--- src/rtl/icache_tag_ctrl.sv ---
// icache_tag_ctrl: 4-way I-cache tag lookup/refill controller that owns the per-way valid bits.
// Optional macro ICACHE_PLRU_EN selects per-set tree pseudo-LRU replacement instead of a global round-robin.
`ifndef I_TAG_WIDTH
`define I_TAG_WIDTH 22
`endif
`ifndef I_INDEX_WIDTH
`define I_INDEX_WIDTH 6
`endif

module icache_tag_ctrl #(
    parameter int unsigned TW = `I_TAG_WIDTH,
    parameter int unsigned IW = `I_INDEX_WIDTH,
    parameter int unsigned OW = 4,
    localparam int unsigned AW = TW + IW + OW
) (
    input  logic          clk,
    input  logic          rst_n,
    input  logic          cpu_req,
    input  logic [AW-1:0] cpu_addr,
    output logic          cpu_ready,
    output logic          cpu_hit,
    output logic [1:0]    cpu_way,
    input  logic          inv,
    output logic          mem_req,
    output logic [AW-1:0] mem_addr,
    input  logic          mem_ack,
    output logic          tr_en,
    output logic          tr_we,
    output logic [IW-1:0] tr_index,
    output logic [1:0]    tr_way,
    output logic [TW-1:0] tr_din,
    input  logic [TW-1:0] tr_dout0,
    input  logic [TW-1:0] tr_dout1,
    input  logic [TW-1:0] tr_dout2,
    input  logic [TW-1:0] tr_dout3
);
    localparam int unsigned NSETS = 1 << IW;

    localparam logic [1:0] IDLE   = 2'd0;
    localparam logic [1:0] LOOKUP = 2'd1;
    localparam logic [1:0] REFILL = 2'd2;
    localparam logic [1:0] WRITE  = 2'd3;

    logic [1:0]     state, state_nxt;
    logic [TW+IW-1:0] areg;
    logic [TW-1:0]  a_tag;
    logic [IW-1:0]  a_idx;
    logic [3:0]     valid [NSETS];
    logic [3:0]     set_valid, hit;
    logic [1:0]     hit_way, free_way, policy_way, victim;
    logic           all_valid, accept;
    logic           unused_offset;

    // The line offset never reaches the tag path.
    assign unused_offset = ^cpu_addr[OW-1:0];

    assign a_tag     = areg[TW+IW-1:IW];
    assign a_idx     = areg[IW-1:0];
    assign set_valid = valid[a_idx];
    assign all_valid = &set_valid;
    assign hit       = set_valid & {tr_dout3 == a_tag, tr_dout2 == a_tag,
                                    tr_dout1 == a_tag, tr_dout0 == a_tag};
    assign hit_way   = hit[0] ? 2'd0 : hit[1] ? 2'd1 : hit[2] ? 2'd2 : 2'd3;
    assign free_way  = !set_valid[0] ? 2'd0 : !set_valid[1] ? 2'd1 :
                       !set_valid[2] ? 2'd2 : 2'd3;

`ifdef ICACHE_PLRU_EN
    logic [2:0] plru [NSETS];
    logic [2:0] tree;
    logic [1:0] acc_way;

    // tree[0] selects the half to evict from; tree[1]/tree[2] select within the left/right pair.
    assign tree       = plru[a_idx];
    assign policy_way = tree[0] ? {1'b1, tree[2]} : {1'b0, tree[1]};
    assign acc_way    = (state == WRITE) ? victim : hit_way;

    always_ff @(posedge clk or negedge rst_n) begin
        if (!rst_n) begin
            plru <= '{default: '0};
        end else if ((state == LOOKUP && |hit) || state == WRITE) begin
            plru[a_idx][0] <= ~acc_way[1];
            if (acc_way[1]) plru[a_idx][2] <= ~acc_way[0];
            else            plru[a_idx][1] <= ~acc_way[0];
        end
    end
`else
    logic [1:0] rr;
    logic       victim_full;

    assign policy_way = rr;

    // Round-robin advances only when the policy (not an invalid way) chose the victim.
    always_ff @(posedge clk or negedge rst_n) begin
        if (!rst_n) begin
            rr          <= 2'd0;
            victim_full <= 1'b0;
        end else begin
            if (state == LOOKUP && !(|hit)) victim_full <= all_valid;
            if (state == WRITE && victim_full) rr <= rr + 2'd1;
        end
    end
`endif

    always_ff @(posedge clk or negedge rst_n) begin
        if (!rst_n) state <= IDLE;
        else        state <= state_nxt;
    end

    always_comb begin
        state_nxt = state;
        accept    = 1'b0;
        cpu_ready = 1'b0;
        cpu_hit   = 1'b0;
        cpu_way   = 2'd0;
        mem_req   = 1'b0;
        mem_addr  = '0;
        tr_en     = 1'b0;
        tr_we     = 1'b0;
        tr_index  = '0;
        tr_way    = 2'd0;
        tr_din    = '0;
        case (state)
            IDLE: begin
                cpu_ready = ~inv;
                if (cpu_req && !inv) begin
                    accept    = 1'b1;
                    state_nxt = LOOKUP;
                end
            end
            LOOKUP: begin
                tr_en    = 1'b1;
                tr_index = a_idx;
                if (|hit) begin
                    cpu_hit   = 1'b1;
                    cpu_way   = hit_way;
                    state_nxt = IDLE;
                end else begin
                    state_nxt = REFILL;
                end
            end
            REFILL: begin
                mem_req  = 1'b1;
                mem_addr = {areg, OW'(0)};
                if (mem_ack) state_nxt = WRITE;
            end
            default: begin
                tr_en     = 1'b1;
                tr_we     = 1'b1;
                tr_index  = a_idx;
                tr_way    = victim;
                tr_din    = a_tag;
                state_nxt = LOOKUP;
            end
        endcase
    end

    // Request address, victim latch and valid bits.
    always_ff @(posedge clk or negedge rst_n) begin
        if (!rst_n) begin
            areg   <= '0;
            victim <= 2'd0;
            valid  <= '{default: '0};
        end else begin
            if (accept) areg <= cpu_addr[AW-1:OW];
            if (state == LOOKUP && !(|hit)) victim <= all_valid ? policy_way : free_way;
            if (state == IDLE && inv)  valid <= '{default: '0};
            else if (state == WRITE)   valid[a_idx][victim] <= 1'b1;
        end
    end

endmodule

--- config.mk ---
export PLATFORM = ihp-sg13g2
export DESIGN_NAME = icache_tag_ctrl
export DESIGN_NICKNAME = d
export VERILOG_FILES = /design/src/rtl/icache_tag_ctrl.sv
export SDC_FILE = /design/constraint.sdc
export NUM_CORES = 1
export LEC_CHECK = 0
export BUFFER_PORTS_ARGS = -buffer_cell sg13g2_buf_2
export CAP_MARGIN = 0
export CORE_UTILIZATION = 58
export DETAILED_ROUTE_END_ITERATION = 7
export PLACE_DENSITY = 0.88
export SLEW_MARGIN = 0
export SYNTH_ARGS = -nofsm -noshare
export SYNTH_HDL_FRONTEND = slang
export SYNTH_SLANG_ARGS = --single-unit
--- constraint.sdc ---
create_clock -name clk -period 3.4 [get_ports clk]
set_clock_uncertainty 0.1 [all_clocks]
set_input_delay 1.02 -clock clk [delete_from_list [all_inputs] [get_ports clk]]
set_output_delay 1.02 -clock clk [all_outputs]
set_load 0.02 [all_outputs]
==> metrics.md, run 1 <==
| Metric | Value |
|---|---|
| Cell Pwr Density | `373.9 mW/mm^2` |
| GPL Wtd Cong | `0.5224` |
| # Max-Cap Violations | `0` |
| Post-Layout Cell Count | `1,860` |
| Worst r2r path cells | `13` |
| LEAKAGE | `1.144 uW` |
| Top-count cell post-synth | `nand2_1` |
| H-Tree Depth | `3` |
| Reg2Reg Setup Slack | `790 ps` |
| Fin. max-slew vios | `0` |
| Layout Utilization | `68.84%` |
| Max incr delay on CP | `220 ps` |
| Die Height | `250.6 um` |
| Worst hold path cell count | `2` |
| Worst slew pin tran | `976.5 ps` |
| Pin count of the biggest net entering global routing | `9` |
| Register bit total from synthesis | `291` |
| Post-route clock period utilization | `105.4%` |
| Num CTS Buffers | `46` |
| Initial Utilization | `59.23%` |
| Reg-to-Reg End | `victim[0]` |
| Max-slew headroom | `61.05%` |
| Sw power | `3378 uW` |
| Minimum clock period | `3584 ps` |
| Final Hold Vio Count | `0` |
| CTS tree | `built` |
| Setup WS post-layout | `-183.7 ps` |
| Comb power frac | `28.8%` |
| Gr usage total | `13.17%` |
| Crit Path Max Fanout | `2` |
| Synthesized area | `0.02696 mm^2` |
| Boundary Pins | `194` |
| Initial antenna violation count | `0` |
| Area contributors post-synth | `dfrbpq_1, o21ai_1, nand2_1` |
| Unique masters post-synth | `36` |
| Total grt overflow | `0` |
| Crit path to | `cpu_way[0]` |
| NumNets Final | `1,983` |
| DRT iter0 DRCs | `1,209` |
| Hold Path Class | `flop to flop` |
| Most used flip-flop cell after synthesis | `dfrbpq_1` |
| Yosys top cell by area | `dfrbpq_1` |
| Clock root buffer | `buf_8` |
| Routed WL | `65.61 mm` |
| Avg Inst Size Synth | `17.47 um^2` |
| Vias per cell | `7.296` |
| Width of the die | `250.6 um` |
| Post-detailed-route wirelength per cell | `35.27 um` |
| Worst VDD drop | `0.01537 V` |
| Total power | `11,720 uW` |
| Setup Crit Path Kind | `input port to primary output` |
| Vias in the first global route | `12,790` |
| Clock sink count | `291` |
| PortBufs | `185` |
| Vias | `13,570` |
| Placement row count | `56` |
| WHS | `181.7 ps` |
| First-pass GRT wire length | `96.21 mm` |
| Worst setup SP type | `input port` |
| P&R area growth vs syn | `16.23%` |
| Unrepaired setup endpoints after global routing | `yes` |
| Reg power frac | `46.2%` |
| TritonRoute pass-1 iters | `5` |
| Tap cells | `0` |
| Post-synthesis cell count | `1,543` |
| Status | `finished with violations` |
| Post-synth top cells | `nand2_1, dfrbpq_1, o21ai_1` |
| F_max | `279.0 MHz` |
| Worst skew pair latency | `310 ps` |
| Reg clk slew, reported paths | `20 ps` |
| Pins over their fanout limit | `0` |
| Post-DRT Antenna Nets | `0` |
| Core ar. | `0.04552 mm^2` |
| CP max stage cell | `nor4_2` |
| DRC errors left | `0` |
| Diodes inserted | `0` |
| Inst Count DP | `1,804` |
| Critical Path RT | `2280 ps` |
| FF-to-FF Start | `areg[0]` |
| Sequential area share after synthesis | `52.88%` |
| Int Power | `8336 uW` |
| Violated checks | `setup timing` |
| Die area | `0.06280 mm^2` |
| Clk pwr share | `25.0%` |
| Proportion of layout cells with a drive suffix above 1 | `15.11%` |
| Sw Ratio | `28.83%` |
| Worst Setup SP | `tr_dout1[13]` |
| Longest Clk Path Bufs | `3` |
| Post-DP HPWL | `47.90 mm` |
| CP arrival | `2460 ps` |
| Setup Viol. Count Final | `3` |
| Worst-path cell chain | `buf_2 -> xnor2_1 -> nand4_1 -> nor4_2 -> buf_2 -> nand4_1 -> a21oi_2 -> nor4_2 -> nor3_2 -> nor2b_2 -> buf_8` |
| Post-synth top area share | `52.88%` |
| Setup crit end kind | `primary output` |
| Ys Warns | `1` |
-- worst max-delay path, delay by kind of cell --
kind / cells / cell delay (ps)
simple gates: 6 / 950
buf+inv: 3 / 270
compound gates: 1 / 140
xor+xnor: 1 / 80
-- cells by family after synthesis --
family	after synthesis	synth area share, %
xor+xnor	90	4.846
mux	95	7.208
flops	291	52.88
compound gates	385	13.76
simple gates	529	16.05
other cells	1	0.02692
buf+inv	152	5.230
-- state kept, by name (all words and copies together), names as in the netlist --
register     cells
victim           2
areg            28
victim_full      1
valid          256
state            2
policy_way       2
-- layer usage --
layer / up-vias / routed length (um) / global-route usage, % / part of all wire [%]
Metal5: - / 127 / 0 / 0.19
Metal4: 12 / 6381 / 1.164 / 9.7
Metal3: 896 / 27730 / 19.53 / 42
Metal2: 6514 / 31370 / 33.50 / 48
Metal1: 6148 / - / - / -
-- through the flow --
step	setup WS (ps)	TNS (ps)	cell area, um^2
6_report	-183.7	-529.5	31340
3_3_place_gp	-118.1	-243.2	28970
3_5_place_dp	-203.1	-506.5	28970
2_1_floorplan	237.2	0	26980
4_1_cts	-74.28	-194.7	31210
5_1_grt	-256.0	-746.6	31340
-- cells in the final DEF (no fill, tap or decap), drive strengths merged, types with 7 or more instances in the layout --
cell / n
a21o: 7
a21oi: 28
a221oi: 17
a22oi: 49
and2: 68
buf: 458
dfrbpq: 291
inv: 8
mux2: 84
mux4: 11
nand2: 311
nand2b: 26
nand3: 17
nand4: 20
nor2: 21
nor2b: 35
nor4: 12
o21ai: 284
xnor2: 74
xor2: 16
-- repair_timing --
action,4_1_cts,5_1_grt
pin swaps,7,6
hold endpoints to repair,0,0
hold buffers,0,0
endpoints found under the setup margin,3,3
resized for setup,15,14
setup buffers,4,2
-- worst min-delay path by stage --
stage	slack (ps)	to	start
2_1_floorplan	160	policy_way[1]	policy_way[1]
3_3_place_gp	170	valid[82]	valid[82]
3_5_place_dp	180	valid[172]	valid[172]
4_1_cts	180	valid[135]	valid[135]
5_1_grt	190	valid[201]	valid[201]
6_report	180	valid[72]	valid[72]
-- power groups by stage --
stage / Combinational, uW / Sequential (uW) / Clock (uW)
finish: 3370 / 5410 / 2930
global route: 3560 / 5440 / 3050
CTS: 3250 / 5400 / 2920
detailed placement: 3200 / 5430 / 0
global placement: 3140 / 5420 / 0
floorplan: 2450 / 5160 / 0
-- cell type report --
cell class	count	area (um^2)
flip-flops and latches	291	14260
fillers	1884	14180
multi-input cells	1099	11330
repair buffers	408	3598
clock buffers	50	2072
inverters	8	50.80
tie cells	4	29.03
Power figures use the tool's default switching activity.
==> run 2: changes to the inputs <==
--- a/config.mk
+++ b/config.mk
@@ -7,6 +7,7 @@
 export LEC_CHECK = 0
 export BUFFER_PORTS_ARGS = -buffer_cell sg13g2_buf_2
 export CAP_MARGIN = 0
+export CORE_ASPECT_RATIO = 0.5
 export CORE_UTILIZATION = 58
 export DETAILED_ROUTE_END_ITERATION = 7
 export PLACE_DENSITY = 0.88
==> metrics.md, run 2 (synthesized netlist as in run 1, its figures left out) <==
| Metric | Value |
|---|---|
| Status | `finished with violations (unchanged)` |
| Violated checks | `setup timing (unchanged)` |
| CP arrival | `2480 ps (was 2460 ps)` |
| LEAKAGE | `1.105 uW (was 1.144 uW)` |
| Unrepaired setup endpoints after global routing | `yes (unchanged)` |
| Worst skew pair latency | `270 ps (was 310 ps)` |
| Proportion of layout cells with a drive suffix above 1 | `15.12% (was 15.11%)` |
| Routed WL | `66.41 mm (was 65.61 mm)` |
| Top flop regs | `valid x256, areg x28 (unchanged)` |
| NumNets Final | `1,982 (was 1,983)` |
| Largest Register | `valid (unchanged)` |
| Pin count of the biggest net entering global routing | `9 (unchanged)` |
| Minimum clock period | `3601 ps (was 3584 ps)` |
| Total power | `12,020 uW (was 11,720 uW)` |
| WL Metal3 | `29.10 mm (was 27.73 mm)` |
| H-Tree Depth | `3 (unchanged)` |
| Core ar. | `0.04486 mm^2 (was 0.04552 mm^2)` |
| Max incr delay on CP | `230 ps (was 220 ps)` |
| Layout Utilization | `70.24% (was 68.84%)` |
| Width of the die | `339.9 um (was 250.6 um)` |
| Setup Crit Path Kind | `input port to primary output (unchanged)` |
| F_max | `277.7 MHz (was 279.0 MHz)` |
| Hold Path Class | `flop to flop (unchanged)` |
| Leading cell type in the layout, fill and taps excluded | `nand2_1 (unchanged)` |
| Reg clk slew, reported paths | `20 ps (about the same)` |
| Setup Viol. Count Final | `3 (unchanged)` |
| Post-DP HPWL | `46.86 mm (was 47.90 mm)` |
| Longest Clk Path Bufs | `3 (unchanged)` |
| Top Metal Used | `Metal5 (unchanged)` |
| Cell Pwr Density | `381.4 mW/mm^2 (was 373.9 mW/mm^2)` |
| Final Hold Vio Count | `0 (unchanged)` |
| Die area | `0.06372 mm^2 (was 0.06280 mm^2)` |
| Vias per cell | `7.231 (was 7.296)` |
| Post-route clock period utilization | `105.9% (was 105.4%)` |
| # Max-Cap Violations | `0 (unchanged)` |
| First-pass GRT wire length | `98.00 mm (was 96.21 mm)` |
| Num CTS Buffers | `46 (unchanged)` |
| Boundary Pins | `194 (unchanged)` |
| Post-detailed-route wirelength per cell | `35.72 um (was 35.27 um)` |
| Initial antenna violation count | `0 (unchanged)` |
| PortBufs | `185 (unchanged)` |
| Fillcell total | `1,782 (was 1,884)` |
| CP max stage cell | `nor4_2 (unchanged)` |
| Vias in the first global route | `12,710 (was 12,790)` |
| P&R area growth vs syn | `16.89% (was 16.23%)` |
| Crit Path Max Fanout | `2 (unchanged)` |
| Worst Setup SP | `tr_dout1[17] (was tr_dout1[13])` |
| Gr usage total | `12.98% (was 13.17%)` |
| Initial Utilization | `60.09% (was 59.23%)` |
| Critical path's top delay family | `simple AND/OR/NAND/NOR gates (unchanged)` |
| Bufs and invs on worst path | `3 (unchanged)` |
| Post-DRT Antenna Nets | `0 (unchanged)` |
| Hold_sp | `valid[181] (was valid[72])` |
| Vias | `13,440 (was 13,570)` |
| FF-to-FF Start | `areg[2] (was areg[0])` |
| Max reg flops | `256 (unchanged)` |
| Critical Path RT | `2280 ps (about the same)` |
| Max-slew headroom | `62.63% (was 61.05%)` |
| Pins over their fanout limit | `0 (unchanged)` |
| GPL Wtd Cong | `0.5991 (was 0.5224)` |
| Worst setup SP type | `input port (unchanged)` |
| Die Height | `187.5 um (was 250.6 um)` |
| Setup WS post-layout | `-201.0 ps (was -183.7 ps)` |
| Worst-path cell chain | `buf_16 -> xnor2_1 -> nand4_1 -> nor4_2 -> buf_2 -> nand4_1 -> a21oi_2 -> nor4_2 -> nor3_2 -> nor2b_2 -> buf_8 (was buf_2 -> xnor2_1 -> nand4_1 -> nor4_2 -> buf_2 -> nand4_1 -> a21oi_2 -> nor4_2 -> nor3_2 -> nor2b_2 -> buf_8)` |
| CTS hold repair buffers | `0 (unchanged)` |
| Most frequent cells in the layout | `nand2_1, dfrbpq_1, o21ai_1 (unchanged)` |
| Clock sink count | `291 (unchanged)` |
| CTS tree | `built (unchanged)` |
| Tap cells | `0 (unchanged)` |
| DRC errors left | `0 (unchanged)` |
| Clock root buffer | `buf_16 (was buf_8)` |
| Fin. max-slew vios | `0 (unchanged)` |
| DR WL Metal4 | `5.621 mm (was 6.381 mm)` |
| Worst slew pin tran | `937.1 ps (was 976.5 ps)` |
| Setup crit end kind | `primary output (unchanged)` |
| Placement row count | `39 (was 56)` |
| Worst VDD drop | `0.01636 V (was 0.01537 V)` |
| Wire length on Metal2 | `31.44 mm (was 31.37 mm)` |
| DRT iter0 DRCs | `1,370 (was 1,209)` |
| TritonRoute pass-1 iters | `6 (was 5)` |
| Diodes inserted | `0 (unchanged)` |
| Total grt overflow | `0 (unchanged)` |
==> run 2: layout make-up <==
cell class              instances  area [um^2]  share of cell area (%)
clock buffers                  50         2268                   7.197
inverters                       8        50.80                  0.1612
multi-input cells            1099        11320                   35.92
flip-flops and latches        291        14260                   45.24
repair buffers                407         3589                   11.39
tie cells                       4        29.03                 0.09212
==> run 2: per-stage QoR <==
| step | std cells | area, um^2 | hold slack [ps] | setup TNS, ps | worst slack, ps |
|---|---|---|---|---|---|
| after floorplan | 1546 | 26980 | 160.3 | 0 | 237.2 |
| after global placement | 1807 | 29030 | 168.9 | -322.9 | -142.4 |
| after detailed placement | 1807 | 29030 | 173.7 | -347.2 | -143.1 |
| after CTS | 1857 | 31420 | 180.7 | -161.8 | -77.15 |
| after global routing | 1859 | 31510 | 187.9 | -648.0 | -227.9 |
| final | 1859 | 31510 | 180.0 | -520.7 | -201.0 |
==> run 2: power by group <==
group	switching (uW)	internal (uW)
clock	1060	2140
combinational	2060	1360
sequential	337	5060
==> run 2: worst paths after layout <==
path,to,slack (ps),cells past startpoint
worst max-delay path,cpu_way[1],-200,11
worst min-delay path,valid[181],180,2
worst max register to register,victim[1],790,14
worst min register to register,valid[181],180,2
max in group asynchronous,valid[205],1460,5
min in group asynchronous,valid[62],930,1
==> run 2: worst reg2reg max path, delay by kind of cell (launching register included) <==
family                 cells  stage delay (ps)
AO/OA/AOI/OAI              5              790
flip-flops                 1              270
multiplexers               1              200
buffers and inverters      5              630
AND/OR/NAND/NOR            3              500
==> run 2: per-layer routing <==
layer	vias up	track usage [%]
Metal4	30	1.013
Metal3	883	20.35
Metal5	-	0
Metal2	6384	31.82
Metal1	6146	-
==> run 2: what timing repair did <==
| item | 4_1_cts | 5_1_grt |
|---|---|---|
| resized for setup | 14 | 13 |
| setup endpoints to repair | 3 | 3 |
| setup buffers | 0 | 2 |
| pin swaps | 5 | 7 |
